<file path="config.mk">
export PLATFORM = ihp-sg13g2
export DESIGN_NAME = branch_sequencer_flat
export DESIGN_NICKNAME = d
export VERILOG_FILES = /design/src/rtl/branch_sequencer_if.sv /design/src/rtl/branch_sequencer.sv /design/src/flat_wrapper.sv
export SDC_FILE = /design/constraint.sdc
export NUM_CORES = 1
export LEC_CHECK = 0
export ABC_CLOCK_PERIOD_IN_PS = 2800
export BUFFER_PORTS_ARGS = -buffer_cell sg13g2_buf_2
export CAP_MARGIN = 0
export CORE_UTILIZATION = 56
export CTS_CLUSTER_DIAMETER = 50
export DETAILED_ROUTE_END_ITERATION = 8
export PLACE_DENSITY = 0.87
export SLEW_MARGIN = 20
export SYNTH_ARGS = -nofsm -noshare
export SYNTH_HDL_FRONTEND = slang
export SYNTH_SLANG_ARGS = --single-unit
</file>
<file path="constraint.sdc">
create_clock -name clk_i -period 2.8 [get_ports clk_i]
set_input_delay 0.56 -clock clk_i [delete_from_list [all_inputs] [get_ports clk_i]]
set_output_delay 0.56 -clock clk_i [all_outputs]
set_load 0.02 [all_outputs]
</file>
<file path="src/rtl/branch_sequencer_if.sv">
// Sequencer-to-datapath bundle: decoder/ALU/memory inputs and sequencer strobes.
// pc_fault exists only when PC_BOUNDS_CHECK_EN is defined.
interface branch_sequencer_if #(
  parameter int unsigned PC_WIDTH = 32
) ();
  logic [1:0]          branch;
  logic [5:0]          function_code;
  logic                is_halt;
  logic                is_mem;
  logic                is_load;
  logic                wb_req;
  logic                flag_update;
  logic                alu_neg;
  logic                alu_zero;
  logic                alu_carry;
  logic [PC_WIDTH-1:0] reg1_value;
  logic [PC_WIDTH-1:0] branch_address;
  logic                mem_ready;

  logic [PC_WIDTH-1:0] pc;
  logic                ir_load;
  logic                alu_en;
  logic                mem_req;
  logic                reg_write;
  logic                link_write;
  logic [4:0]          link_addr;
  logic [PC_WIDTH-1:0] link_data;
  logic                flag_n;
  logic                flag_z;
  logic                flag_c;
  logic                retire;
  logic                halted;
  logic [31:0]         instr_count;
`ifdef PC_BOUNDS_CHECK_EN
  logic                pc_fault;
`endif

  modport master (
    input  branch, function_code, is_halt, is_mem, is_load, wb_req, flag_update,
           alu_neg, alu_zero, alu_carry, reg1_value, branch_address, mem_ready,
    output pc, ir_load, alu_en, mem_req, reg_write, link_write, link_addr, link_data,
           flag_n, flag_z, flag_c, retire, halted, instr_count
`ifdef PC_BOUNDS_CHECK_EN
    , output pc_fault
`endif
  );

  modport slave (
    output branch, function_code, is_halt, is_mem, is_load, wb_req, flag_update,
           alu_neg, alu_zero, alu_carry, reg1_value, branch_address, mem_ready,
    input  pc, ir_load, alu_en, mem_req, reg_write, link_write, link_addr, link_data,
           flag_n, flag_z, flag_c, retire, halted, instr_count
`ifdef PC_BOUNDS_CHECK_EN
    , input pc_fault
`endif
  );
endinterface

</file>
<file path="src/rtl/branch_sequencer.sv">
// Multi-cycle FETCH/DECODE/EXEC/MEM/WB sequencer owning the PC and N/Z/C flags.
// Define PC_BOUNDS_CHECK_EN to add IMEM_DEPTH and the sticky pc_fault halt.
module branch_sequencer #(
  parameter int unsigned         PC_WIDTH = 32,
  parameter logic [PC_WIDTH-1:0] RESET_PC = '0,
  parameter int unsigned         LINK_REG = 31
`ifdef PC_BOUNDS_CHECK_EN
  , parameter int unsigned       IMEM_DEPTH = 1024
`endif
) (
  input  logic                clk_i,
  input  logic                rst_ni,
  branch_sequencer_if.master  bus
);

  typedef enum logic [2:0] {StFetch, StDecode, StExec, StMem, StWb, StHalt} state_e;

  state_e              state_q, state_d;
  logic [PC_WIDTH-1:0] pc_q, pc_d, pc_inc, br_target, next_pc;
  logic [2:0]          flags_q, flags_d;  // {n, z, c}
  logic [31:0]         cnt_q, cnt_d;
  logic                taken, is_branch, commit;
  logic                ir_load, alu_en, mem_req, reg_write, link_write, retire;
`ifdef PC_BOUNDS_CHECK_EN
  logic                fault_q, fault_d;
`endif

  assign pc_inc    = pc_q + 1'b1;
  assign is_branch = (bus.branch != 2'b00);

  // Conditions use flags_q, i.e. the value before any update in this EXEC cycle.
  always_comb begin
    taken     = 1'b0;
    br_target = bus.branch_address;
    case (bus.branch)
      2'b01: begin
        case (bus.function_code)
          6'd0: begin
            taken     = 1'b1;
            br_target = bus.reg1_value;
          end
          6'd1:    taken = flags_q[2];
          6'd2:    taken = flags_q[1];
          6'd3:    taken = !flags_q[1];
          default: taken = 1'b0;
        endcase
      end
      2'b10: begin
        case (bus.function_code)
          6'd0:    taken = 1'b1;
          6'd1:    taken = flags_q[0];
          6'd2:    taken = !flags_q[0];
          default: taken = 1'b0;
        endcase
      end
      2'b11:   taken = 1'b1;
      default: taken = 1'b0;
    endcase
    next_pc = taken ? br_target : pc_inc;
  end

  always_comb begin
    state_d    = state_q;
    pc_d       = pc_q;
    flags_d    = flags_q;
    commit     = 1'b0;
    retire     = 1'b0;
    ir_load    = 1'b0;
    alu_en     = 1'b0;
    mem_req    = 1'b0;
    reg_write  = 1'b0;
    link_write = 1'b0;
`ifdef PC_BOUNDS_CHECK_EN
    fault_d    = fault_q;
`endif
    case (state_q)
      StFetch: begin
        ir_load = 1'b1;
        state_d = StDecode;
      end
      StDecode: state_d = bus.is_halt ? StHalt : StExec;
      StExec: begin
        alu_en = 1'b1;
        if (bus.flag_update) flags_d = {bus.alu_neg, bus.alu_zero, bus.alu_carry};
        if (is_branch) begin
          link_write = (bus.branch == 2'b11);
          commit     = 1'b1;
        end else if (bus.is_mem) begin
          state_d = StMem;
        end else if (bus.wb_req) begin
          state_d = StWb;
        end else begin
          commit = 1'b1;
        end
      end
      StMem: begin
        mem_req = 1'b1;
        if (bus.mem_ready) begin
          if (bus.is_load) state_d = StWb;
          else             commit  = 1'b1;
        end
      end
      StWb: begin
        reg_write = 1'b1;
        commit    = 1'b1;
      end
      StHalt:  state_d = StHalt;
      default: state_d = StFetch;
    endcase

    if (commit) begin
`ifdef PC_BOUNDS_CHECK_EN
      // An out-of-range target halts the core without moving the PC or retiring.
      if ({1'b0, next_pc} >= (PC_WIDTH+1)'(IMEM_DEPTH)) begin
        fault_d = 1'b1;
        state_d = StHalt;
      end else begin
        pc_d    = next_pc;
        retire  = 1'b1;
        state_d = StFetch;
      end
`else
      pc_d    = next_pc;
      retire  = 1'b1;
      state_d = StFetch;
`endif
    end
    cnt_d = cnt_q + 32'(retire);
  end

  always_ff @(posedge clk_i or negedge rst_ni) begin
    if (!rst_ni) begin
      state_q <= StFetch;
      pc_q    <= RESET_PC;
      flags_q <= 3'b000;
      cnt_q   <= 32'd0;
`ifdef PC_BOUNDS_CHECK_EN
      fault_q <= 1'b0;
`endif
    end else begin
      state_q <= state_d;
      pc_q    <= pc_d;
      flags_q <= flags_d;
      cnt_q   <= cnt_d;
`ifdef PC_BOUNDS_CHECK_EN
      fault_q <= fault_d;
`endif
    end
  end

  // Strobes are gated by reset so nothing fires while reset is held in FETCH.
  assign bus.pc          = pc_q;
  assign bus.ir_load     = ir_load & rst_ni;
  assign bus.alu_en      = alu_en & rst_ni;
  assign bus.mem_req     = mem_req & rst_ni;
  assign bus.reg_write   = reg_write & rst_ni;
  assign bus.link_write  = link_write & rst_ni;
  assign bus.retire      = retire & rst_ni;
  assign bus.link_addr   = 5'(LINK_REG);
  assign bus.link_data   = pc_inc;
  assign bus.flag_n      = flags_q[2];
  assign bus.flag_z      = flags_q[1];
  assign bus.flag_c      = flags_q[0];
  assign bus.halted      = (state_q == StHalt);
  assign bus.instr_count = cnt_q;
`ifdef PC_BOUNDS_CHECK_EN
  assign bus.pc_fault    = fault_q;
`endif

endmodule

</file>
<file path="src/flat_wrapper.sv">
// flat-port wrapper written by rule: the top's interface ports become plain ports
module branch_sequencer_flat 
#(
  parameter int unsigned         PC_WIDTH = 32,
  parameter logic [PC_WIDTH-1:0] RESET_PC = '0,
  parameter int unsigned         LINK_REG = 31

)
  (clk_i, rst_ni, bus_branch, bus_function_code, bus_is_halt, bus_is_mem, bus_is_load, bus_wb_req, bus_flag_update, bus_alu_neg, bus_alu_zero, bus_alu_carry, bus_reg1_value, bus_branch_address, bus_mem_ready, bus_pc, bus_ir_load, bus_alu_en, bus_mem_req, bus_reg_write, bus_link_write, bus_link_addr, bus_link_data, bus_flag_n, bus_flag_z, bus_flag_c, bus_retire, bus_halted, bus_instr_count);
  branch_sequencer_if #(.PC_WIDTH(PC_WIDTH)) bus_i ();
  input  logic clk_i;
  input  logic rst_ni;
  input wire logic [$bits(bus_i.branch)-1:0] bus_branch;
  input wire logic [$bits(bus_i.function_code)-1:0] bus_function_code;
  input wire logic [$bits(bus_i.is_halt)-1:0] bus_is_halt;
  input wire logic [$bits(bus_i.is_mem)-1:0] bus_is_mem;
  input wire logic [$bits(bus_i.is_load)-1:0] bus_is_load;
  input wire logic [$bits(bus_i.wb_req)-1:0] bus_wb_req;
  input wire logic [$bits(bus_i.flag_update)-1:0] bus_flag_update;
  input wire logic [$bits(bus_i.alu_neg)-1:0] bus_alu_neg;
  input wire logic [$bits(bus_i.alu_zero)-1:0] bus_alu_zero;
  input wire logic [$bits(bus_i.alu_carry)-1:0] bus_alu_carry;
  input wire logic [$bits(bus_i.reg1_value)-1:0] bus_reg1_value;
  input wire logic [$bits(bus_i.branch_address)-1:0] bus_branch_address;
  input wire logic [$bits(bus_i.mem_ready)-1:0] bus_mem_ready;
  output wire logic [$bits(bus_i.pc)-1:0] bus_pc;
  output wire logic [$bits(bus_i.ir_load)-1:0] bus_ir_load;
  output wire logic [$bits(bus_i.alu_en)-1:0] bus_alu_en;
  output wire logic [$bits(bus_i.mem_req)-1:0] bus_mem_req;
  output wire logic [$bits(bus_i.reg_write)-1:0] bus_reg_write;
  output wire logic [$bits(bus_i.link_write)-1:0] bus_link_write;
  output wire logic [$bits(bus_i.link_addr)-1:0] bus_link_addr;
  output wire logic [$bits(bus_i.link_data)-1:0] bus_link_data;
  output wire logic [$bits(bus_i.flag_n)-1:0] bus_flag_n;
  output wire logic [$bits(bus_i.flag_z)-1:0] bus_flag_z;
  output wire logic [$bits(bus_i.flag_c)-1:0] bus_flag_c;
  output wire logic [$bits(bus_i.retire)-1:0] bus_retire;
  output wire logic [$bits(bus_i.halted)-1:0] bus_halted;
  output wire logic [$bits(bus_i.instr_count)-1:0] bus_instr_count;
  assign bus_i.branch = bus_branch;
  assign bus_i.function_code = bus_function_code;
  assign bus_i.is_halt = bus_is_halt;
  assign bus_i.is_mem = bus_is_mem;
  assign bus_i.is_load = bus_is_load;
  assign bus_i.wb_req = bus_wb_req;
  assign bus_i.flag_update = bus_flag_update;
  assign bus_i.alu_neg = bus_alu_neg;
  assign bus_i.alu_zero = bus_alu_zero;
  assign bus_i.alu_carry = bus_alu_carry;
  assign bus_i.reg1_value = bus_reg1_value;
  assign bus_i.branch_address = bus_branch_address;
  assign bus_i.mem_ready = bus_mem_ready;
  assign bus_pc = bus_i.pc;
  assign bus_ir_load = bus_i.ir_load;
  assign bus_alu_en = bus_i.alu_en;
  assign bus_mem_req = bus_i.mem_req;
  assign bus_reg_write = bus_i.reg_write;
  assign bus_link_write = bus_i.link_write;
  assign bus_link_addr = bus_i.link_addr;
  assign bus_link_data = bus_i.link_data;
  assign bus_flag_n = bus_i.flag_n;
  assign bus_flag_z = bus_i.flag_z;
  assign bus_flag_c = bus_i.flag_c;
  assign bus_retire = bus_i.retire;
  assign bus_halted = bus_i.halted;
  assign bus_instr_count = bus_i.instr_count;
  branch_sequencer #(.PC_WIDTH(PC_WIDTH), .RESET_PC(RESET_PC), .LINK_REG(LINK_REG)) u_core (.clk_i(clk_i), .rst_ni(rst_ni), .bus(bus_i));
endmodule
</file>
==> flow_metrics.py, run 1 <==
metrics = {
    "run_status": {
        "status": "complete, but fails checks",
        "failed_checks": "max-fanout violations",
    },
    "min_path": {
        "holdPathEnd": "u_core.bus.instr_count[31]$_DFF_PN0_",
        "whs_path_depth": 1,
        "hold_path_class": "flop to flop",
        "min_from": "u_core.bus.instr_count[31]$_DFF_PN0_",
    },
    "critical_path": {
        "reg2reg_slack_ns": 1.01,
        "reg2reg_from": "u_core.bus.instr_count[6]$_DFF_PN0_",
        "critical_path_class": "flop to output port",
        "crit_arrival_ns": 2.01,
        "crit_path_start": "u_core.bus.pc[0]$_DFFE_PN0P_",
        "cp.required_ns": 2.24,
        "r2r-end": "u_core.bus.instr_count[31]$_DFF_PN0_",
        "critPathMaxFanout": 8,
        "worst_setup_path_start_kind": "flop",
        "r2r_cells": 6,
        "worstSetupEndpointType": "output port",
    },
    "clock_network": {
        "clockRootBuffer": "buf_4",
        "cts_resized": 0,
        "htree_levels": 4,
        "path_clk_slew_ns": 0.03,
        "clock_path_buffers": 2,
        "cts_tree": "done",
        "clk_latency_ns": 0.33,
        "postCtsSetupBuffers": 0,
        "cts_buffers": 17,
        "cts_hold_buf": 0,
        "clock_sinks": 70,
    },
    "detailed_routing": {
        "wl_metal4_um": 914,
        "wirelength_um": 20690,
        "vias": 4641,
        "drt-initial-drc-count": 252,
        "post-route-drc-count": 0,
        "vias_per_cell": 6.123,
        "wl_metal3_um": 8400,
        "wl_per_cell_um": 27.30,
        "drtPass1Iterations": 5,
        "wl_metal2_um": 11380,
        "ant_nets": 0,
    },
    "global_routing": {
        "grt-ovfl-total": 0,
        "grt_pass1_vias": 4639,
        "antenna_found_initial": 0,
        "grt_pass1_wl_um": 31480,
        "grt_max_degree": 17,
        "grt.total_usage_pct": 11.14,
    },
    "cells_and_area": {
        "fillers": 654,
        "diodes": 0,
        "final_common_cell": "buf_2",
        "area.growth.synth_to_final_pct": 25.92,
        "final_cell_mix": "buf_2 (188), dfrbpq_1 (70), nor2_1 (50)",
        "layout-drive-gt1-share_pct": 27.70,
        "final_net_count": 833,
        "layout.cells.non_filler": 758,
        "regArea_um2": 3429,
        "multi_input_area_um2": 4483,
    },
    "synthesis": {
        "netlist_instances": 540,
        "netlist_area_um2": 8359,
        "syn-mean-instance-area_um2": 15.48,
        "ys_warn_count": 1,
        "ys_seq_area_share_pct": 41.03,
        "ys_types": 31,
        "synth-seq-cells": 70,
    },
    "die": {
        "num_rows": 31,
        "die_w_um": 157.2,
        "nWellTaps": 0,
        "core_area_um2": 14230,
        "die_area_um2": 24700,
        "initial_core_util_pct": 58.74,
        "num_io_pins": 194,
        "die_h_um": 157.2,
    },
    "timing": {
        "whs_ns": 0.2778,
        "period_share_pct": 91.63,
        "max_freq_mhz": 389.7,
        "timing_worst_slew_pin_value_ns": 0.4154,
        "finalSetupViolations": 0,
        "tns_ns": 0,
        "slew_viol_final": 0,
        "fanout_violations": 1,
        "hold_violations": 0,
        "relSlewSlack_pct": 83.43,
        "rsz0062_at_grt": "no",
        "min_period_ns": 2.566,
        "fin_skew_ns": 0.003161,
    },
    "pwr": {
        "power_density_nw_per_um2": 406.3,
        "total_power_mw": 4.277,
        "power.leakage_nw": 303.8,
        "irDropWorstVdd_mv": 7.402,
    },
    "place": {
        "gp_congestion": 0.5872,
        "dpl.cell_count": 731,
        "numPortBuffers": 188,
        "place_hpwl_um": 17110,
    },
    "flow_run": {
        "drv_cap": 0,
    },
}
area by class of cell:
type,count,share of cell area (%)
clock buffer,17,3.724
clock inverter,10,0.5172
inverter,14,0.7240
multi-input combinational,406,42.60
sequential,70,32.58
tie,5,0.3448
timing repair buffer,236,19.51
through the flow:
step                utilization [%]  instance area (µm²)  setup WS, ns
global placement              70.83                10080        0.6950
global route                  73.96                10530       0.07009
finish                        73.96                10530        0.2342
floorplan                         -                 8388        0.7699
CTS                           73.96                10530        0.2253
detailed placement            70.83                10080        0.5826
Yosys cell counts (all sizes together):
cell type	n	area share, %
xnor2	48	8.3
and3	7	1.1
dfrbpq	70	41
nor3	10	1.2
buf	49	4.3
or4	2	0.35
nand3	30	3.3
a221oi	1	0.17
nand4	16	2.1
a22oi	6	0.78
nand2b	11	1.2
a21oi	43	4.7
mux2	45	9.8
o21ai	31	3.4
and4	8	1.4
or2	18	2.0
xor2	16	2.8
nor4	8	1.3
nand2	32	2.8
inv	14	0.91
nor2	50	4.3
tiehi	1	0.087
or3	2	0.33
a21o	4	0.61
and2	14	1.5
nor2b	4	0.43
layer usage:
layer	GRT usage [%]	part of all wire, %	vias to the layer above
Metal3	15.86	41	166
Metal1	-	-	2318
Metal5	0	0	-
Metal4	0.2587	4.4	0
Metal2	30.04	55	2157
critical path, cell delays in order (launching register included):
cell	delay [ns]
dfrbpq_1	0.24
nand4_1	0.31
or2_1	0.27
nor4_2	0.30
and4_1	0.28
xor2_1	0.14
buf_2	0.13
report_power, final:
group | switching [mW] | total, mW | internal (mW)
registers | 0.240 | 1.99 | 1.75
logic | 0.946 | 1.57 | 0.624
clock network | 0.280 | 0.721 | 0.440
worst max path at each step:
stage / endpoint / cells past startpoint
6_report: bus_link_data[31] / 6
5_1_grt: bus_link_data[31] / 6
4_1_cts: bus_link_data[31] / 6
3_5_place_dp: bus_link_data[31] / 6
3_3_place_gp: bus_link_data[31] / 6
2_1_floorplan: bus_link_data[31] / 8
registers in the layout (all words and copies together), names as in the netlist:
register,flops
u_core.state_q,3
u_core.flags_q,3
u_core.bus.instr_count,32
u_core.bus.pc,32
cell families (layout without fill, tap and decap cells):
| kind of cell | after synthesis | count (layout) | share of synthesized area [%] |
|---|---|---|---|
| other cells | 1 | 5 | 0.08683 |
| mux | 45 | 45 | 9.768 |
| buf+inv | 63 | 277 | 5.253 |
| simple gates | 212 | 212 | 23.16 |
| compound gates | 85 | 85 | 9.592 |
| flops | 70 | 70 | 41.03 |
| xor+xnor | 64 | 64 | 11.11 |
Note: power is estimated with default switching activity, not from simulation.
==> inputs of run 2 (changes only) <==
--- a/config.mk
+++ b/config.mk
@@ -5,13 +5,14 @@
 export SDC_FILE = /design/constraint.sdc
 export NUM_CORES = 1
 export LEC_CHECK = 0
-export ABC_CLOCK_PERIOD_IN_PS = 2800
+export ABC_CLOCK_PERIOD_IN_PS = 2050
 export BUFFER_PORTS_ARGS = -buffer_cell sg13g2_buf_2
 export CAP_MARGIN = 0
-export CORE_UTILIZATION = 56
+export CORE_UTILIZATION = 47
 export CTS_CLUSTER_DIAMETER = 50
 export DETAILED_ROUTE_END_ITERATION = 8
-export PLACE_DENSITY = 0.87
+export PLACE_DENSITY = 0.79
+export RECOVER_POWER = 50
 export SLEW_MARGIN = 20
 export SYNTH_ARGS = -nofsm -noshare
 export SYNTH_HDL_FRONTEND = slang
==> constraint.sdc (replaced) <==
create_clock -name clk_i -period 2.05 [get_ports clk_i]
set_input_delay 0.41 -clock clk_i [delete_from_list [all_inputs] [get_ports clk_i]]
set_output_delay 0.41 -clock clk_i [all_outputs]
set_load 0.02 [all_outputs]
==> run 2 against run 1 <==
  * The run ends with max-fanout violations, negative setup slack unresolved
  * Clock skew is 0.0023 ns higher
  * Wire length rose by 5.7%
  * Sequential share of layout area shrank 1.1 points
  * Clock power grew 38%
  * Core utilization is 9.7 points lower
  * Cell count increased by 5.7%
  * Critical path depth grew 2
  * Non-clock buffer count increased by 43
  * Combinational power is 46% higher
  * Critical endpoint is now bus_link_data[30]
  * Critical path type unchanged
  * Highest routed layer unchanged
==> flow_metrics.py, run 2 (same netlist as run 1, synthesis figures left out) <==
metrics = {
    "run_status": {
        "status": "complete, but fails checks",
        "failed_checks": "max-fanout violations, negative setup slack",
    },
    "cells_and_area": {
        "area.growth.synth_to_final_pct": 31.41,
        "final_net_count": 876,
        "fin_util_pct": 64.28,
        "fillers": 877,
        "final_cell_mix": "buf_2 (193), buf_1 (81), dfrbpq_1 (52)",
        "diodes": 0,
        "layout-drive-gt1-share_pct": 31.21,
        "final_common_cell": "buf_2",
        "final_cell_area_um2": 10980,
    },
    "detailed_routing": {
        "wl_per_cell_um": 27.30,
        "wirelength_um": 21870,
        "drtPass1Iterations": 4,
        "vias_per_cell": 5.889,
        "drt-initial-drc-count": 245,
        "ant_nets": 0,
        "post-route-drc-count": 0,
        "vias": 4717,
    },
    "critical_path": {
        "crit_arrival_ns": 1.65,
        "worst_setup_path_start_kind": "flop",
        "critical_path_class": "flop to output port",
        "critPathMaxFanout": 4,
        "worstSetupEndpointType": "output port",
        "cp.required_ns": 1.64,
        "r2r_cells": 6,
    },
    "pwr": {
        "irDropWorstVdd_mv": 9.952,
        "power.leakage_nw": 452.1,
        "power_density_nw_per_um2": 550.0,
    },
    "global_routing": {
        "grt_max_degree": 17,
        "antenna_found_initial": 0,
        "grt_pass1_wl_um": 32840,
        "grt.total_usage_pct": 10.08,
        "grt-ovfl-total": 0,
        "grt_pass1_vias": 4698,
    },
    "die": {
        "nWellTaps": 0,
        "die_h_um": 168.4,
        "num_io_pins": 194,
        "core_area_um2": 17090,
        "die_w_um": 168.4,
        "num_rows": 34,
        "initial_core_util_pct": 48.92,
        "die_area_um2": 28350,
    },
    "clock_network": {
        "cts_tree": "done",
        "cts_hold_buf": 0,
        "clock_sinks": 70,
        "clock_path_buffers": 2,
        "cts_buffers": 17,
        "htree_levels": 4,
        "path_clk_slew_ns": 0.04,
        "clk_latency_ns": 0.33,
        "clockRootBuffer": "buf_4",
    },
    "min_path": {
        "hold_path_class": "input pin to flop",
        "whs_path_depth": 2,
    },
    "timing": {
        "fin_skew_ns": 0.005458,
        "period_share_pct": 100.4,
        "finalSetupViolations": 1,
        "relSlewSlack_pct": 83.00,
        "fanout_violations": 1,
        "max_freq_mhz": 485.8,
        "hold_violations": 0,
        "timing_worst_slew_pin_value_ns": 0.4261,
        "setup_slack_ns": -0.008451,
        "whs_ns": 0.2395,
        "min_period_ns": 2.058,
        "slew_viol_final": 0,
        "rsz0062_at_grt": "yes",
    },
    "place": {
        "place_hpwl_um": 17350,
        "numPortBuffers": 188,
        "placed_area_um2": 10120,
        "gp_congestion": 0.6041,
    },
    "flow_run": {
        "drv_cap": 0,
    },
}
run 2: what timing repair did:
action	4_1_cts	5_1_grt
pin swaps	8	13
setup buffers	13	28
endpoints found under the setup margin	15	18
gates resized for setup	15	22
run 2: critical path: stages, from the launching register on:
cell and delay [ns]:
dfrbpq_2 0.21, and4_1 0.19, nand4_1 0.10, buf_2 0.12, nor4_2 0.19, buf_2 0.15, nand3_1 0.13, xnor2_1 0.12
buf_2 0.11
run 2: final timing paths:
check | from | slack [ns] | endpoint
worst max-delay path | u_core.bus.pc[21]$_DFFE_PN0P_ | -0.008 | bus_link_data[30]
min in group asynchronous | rst_ni | 0.32 | u_core.bus.pc[3]$_DFFE_PN0P_
worst min-delay path | bus_mem_ready | 0.24 | u_core.state_q[0]$_DFFE_PN0P_
worst max register to register | u_core.bus.instr_count[6]$_DFF_PN0_ | 0.38 | u_core.bus.instr_count[28]$_DFF_PN0_
max in group asynchronous | rst_ni | 0.94 | u_core.bus.instr_count[12]$_DFF_PN0_
worst min register to register | u_core.bus.instr_count[31]$_DFF_PN0_ | 0.27 | u_core.bus.instr_count[31]$_DFF_PN0_
run 2: where the power goes:
part	switching, mW	internal [mW]
Sequential	0.331	2.42
Combinational	1.37	0.931
Clock	0.392	0.601
Total	2.09	3.95
run 2: metrics by stage:
stage | TNS, ns | std cells | setup WS, ns | total power, mW
2_1_floorplan | 0 | 544 | 0.1699 | 3.948
3_3_place_gp | 0 | 733 | 0.2023 | 4.833
3_5_place_dp | 0 | 733 | 0.1387 | 4.895
4_1_cts | 0 | 773 | 0.001430 | 5.942
5_1_grt | -0.5446 | 801 | -0.1569 | 6.348
6_report | -0.008451 | 801 | -0.008451 | 6.041
run 2: layer usage:
layer	track usage (%)	vias up	routed length [µm]
Metal1	-	2402	-
Metal2	27.19	2200	12370
Metal3	14.60	115	8953
Metal4	0	0	540
Metal5	0	-	0
run 2: cell type report:
cell class                      instances  area, µm²  share of cell area [%]
Multi-Input combinational cell        406       4534                   41.28
Sequential cell                        70       3462                   31.52
Timing Repair Buffer                  279       2429                   22.12
Clock buffer                           17      391.9                   3.568
Inverter                               14      76.20                  0.6938
Clock inverter                         10      54.43                  0.4955
Tie cell                                5      36.29                  0.3304
==> inputs of run 3 (changes only) <==
--- a/config.mk
+++ b/config.mk
@@ -11,7 +11,7 @@
 export CORE_UTILIZATION = 47
 export CTS_CLUSTER_DIAMETER = 50
 export DETAILED_ROUTE_END_ITERATION = 8
-export PLACE_DENSITY = 0.79
+export PLACE_DENSITY_LB_ADDON = 0.12
 export RECOVER_POWER = 50
 export SLEW_MARGIN = 20
 export SYNTH_ARGS = -nofsm -noshare
==> run 3 against run 2 <==
  * The flow finishes with violations (max-fanout violations)
  * Clock skew is 0.0014 ns lower
  * Maximum frequency is 0.43% higher
  * Cell count is 0.12% higher
  * Via count is 2.0% lower
  * Sequential cell count stayed put
  * Register-to-register slack better by 0.05 ns
  * Largest cell class unchanged
  * Largest power group unchanged
==> flow_metrics.py, run 3 (same netlist as run 1, synthesis figures left out) <==
metrics = {
    "run_status": {
        "status": "complete, but fails checks",
        "failed_checks": "max-fanout violations",
    },
    "die": {
        "core_area_um2": 17090,
        "die_h_um": 168.4,
        "nWellTaps": 0,
        "num_rows": 34,
        "initial_core_util_pct": 48.92,
        "die_w_um": 168.4,
        "die_area_um2": 28350,
        "num_io_pins": 194,
    },
    "global_routing": {
        "grt-ovfl-total": 0,
        "grt_pass1_wl_um": 32240,
        "grt_use_metal2_pct": 25.50,
        "grt.total_usage_pct": 9.961,
        "grt.busiest_layer": "Metal2",
        "antenna_found_initial": 0,
        "use_metal3_pct": 15.46,
        "use_metal4_pct": 0,
        "grt_max_degree": 17,
        "grt_pass1_vias": 4731,
    },
    "detailed_routing": {
        "wirelength_um": 21010,
        "wl_per_cell_um": 26.20,
        "post-route-drc-count": 0,
        "vias_per_cell": 5.767,
        "vias": 4625,
        "ant_nets": 0,
        "drt-initial-drc-count": 240,
        "drtPass1Iterations": 4,
    },
    "timing": {
        "tns_ns": 0,
        "finalSetupViolations": 0,
        "hold_violations": 0,
        "fanout_violations": 1,
        "max_freq_mhz": 487.9,
        "timing_worst_slew_pin_value_ns": 0.4034,
        "rsz0062_at_grt": "yes",
        "relSlewSlack_pct": 83.91,
        "fin_skew_ns": 0.004057,
        "whs_ns": 0.2398,
        "slew_viol_final": 0,
        "min_period_ns": 2.050,
        "period_share_pct": 99.98,
        "setup_slack_ns": 0.0004561,
    },
    "cells_and_area": {
        "final_cell_area_um2": 10870,
        "area.growth.synth_to_final_pct": 30.00,
        "diodes": 0,
        "layout-drive-gt1-share_pct": 24.69,
        "final_common_cell": "buf_2",
        "final_cell_mix": "buf_2 (150), buf_1 (127), dfrbpq_1 (57)",
        "final_net_count": 877,
        "layout.cells.non_filler": 802,
        "fin_util_pct": 63.59,
    },
    "critical_path": {
        "crit_chain": "and4_1 -> nand4_1 -> buf_4 -> nor4_2 -> and4_2 -> xor2_1 -> buf_2",
        "cp.required_ns": 1.64,
        "crit_path_top_delay_cell": "and4_2",
        "worstSetupEndpointType": "output port",
        "worst_setup_path_start_kind": "flop",
        "critical_path_class": "flop to output port",
        "worst_path_largest_cell_delay_ns": 0.25,
        "crit_arrival_ns": 1.64,
        "critPathMaxFanout": 4,
    },
    "pwr": {
        "power.leakage_nw": 449.7,
        "total_power_mw": 5.928,
        "pwr-share-seq_pct": 45.6,
        "p_sw_mw": 2.039,
        "power_frac_comb_pct": 37.6,
        "power_density_nw_per_um2": 545.5,
        "p_clk_share_pct": 16.9,
        "p_int_mw": 3.889,
        "p_sw_share_pct": 34.39,
        "irDropWorstVdd_mv": 8.869,
    },
    "clock_network": {
        "cts_buffers": 17,
        "clockRootBuffer": "buf_4",
        "path_clk_slew_ns": 0.03,
        "cts_hold_buf": 0,
        "cts_tree": "done",
        "clock_path_buffers": 2,
        "htree_levels": 4,
        "clk_latency_ns": 0.33,
        "clock_sinks": 70,
    },
    "place": {
        "placed_area_um2": 10180,
        "numPortBuffers": 188,
        "place_hpwl_um": 16930,
        "gp_congestion": 0.5928,
        "place_ws_ns": 0.006470,
        "dpl.cell_count": 742,
    },
    "flow_run": {
        "drv_cap": 0,
    },
    "min_path": {
        "hold_path_class": "input pin to flop",
    },
}
==> run 3: worst paths after layout <==
check | start | endpoint | slack, ns | cells after the start
max | u_core.bus.pc[21]$_DFFE_PN0P_ | bus_link_data[31] | 0.0005 | 7
max in group asynchronous | rst_ni | u_core.bus.pc[7]$_DFFE_PN0P_ | 1.00 | 4
max reg2reg | u_core.flags_q[1]$_DFFE_PN0P_ | u_core.bus.pc[24]$_DFFE_PN0P_ | 0.43 | 9
min | bus_mem_ready | u_core.state_q[0]$_DFFE_PN0P_ | 0.24 | 2
min in group asynchronous | rst_ni | u_core.bus.instr_count[2]$_DFF_PN0_ | 0.47 | 2
min reg2reg | u_core.bus.instr_count[31]$_DFF_PN0_ | u_core.bus.instr_count[31]$_DFF_PN0_ | 0.27 | 1
==> run 3: what timing repair did <==
action	CTS	global route
gates cloned	0	0
setup buffers	14	20
pin swaps	11	12
gates resized for setup	8	18
endpoints found under the setup margin	12	23
==> run 3: final cells by class <==
| cell class | instances | area, µm² |
|---|---|---|
| repair buffers | 280 | 2335 |
| tie cells | 5 | 36.29 |
| clock inverters | 10 | 54.43 |
| clock buffers | 17 | 391.9 |
| inverters | 14 | 76.20 |
| fillers | 926 | 6222 |
| multi-input cells | 406 | 4520 |
| flip-flops and latches | 70 | 3453 |
==> run 3: per-layer routing <==
layer / wire, µm / part of all wire (%)
Metal4: 379 / 1.8
Metal5: 0 / 0
Metal2: 11430 / 54
Metal3: 9195 / 44
==> run 3: worst max-delay path, delay by kind of cell (launching register included) <==
family / cells / cell delay, ns
buffers and inverters: 2 / 0.25
and+or+nand+nor: 4 / 0.73
xor gates and xnor gates: 1 / 0.14
DFF: 1 / 0.19
==> run 3: power groups by stage <==
| stage | registers [mW] | logic, mW | clock network (mW) |
|---|---|---|---|
| 4_1_cts | 2.70 | 2.21 | 1.03 |
| 5_1_grt | 2.75 | 2.44 | 1.09 |
| 6_report | 2.70 | 2.23 | 1.00 |
| 2_1_floorplan | 2.83 | 1.12 | 0 |
| 3_5_place_dp | 2.71 | 2.18 | 0 |
| 3_3_place_gp | 2.69 | 2.16 | 0 |
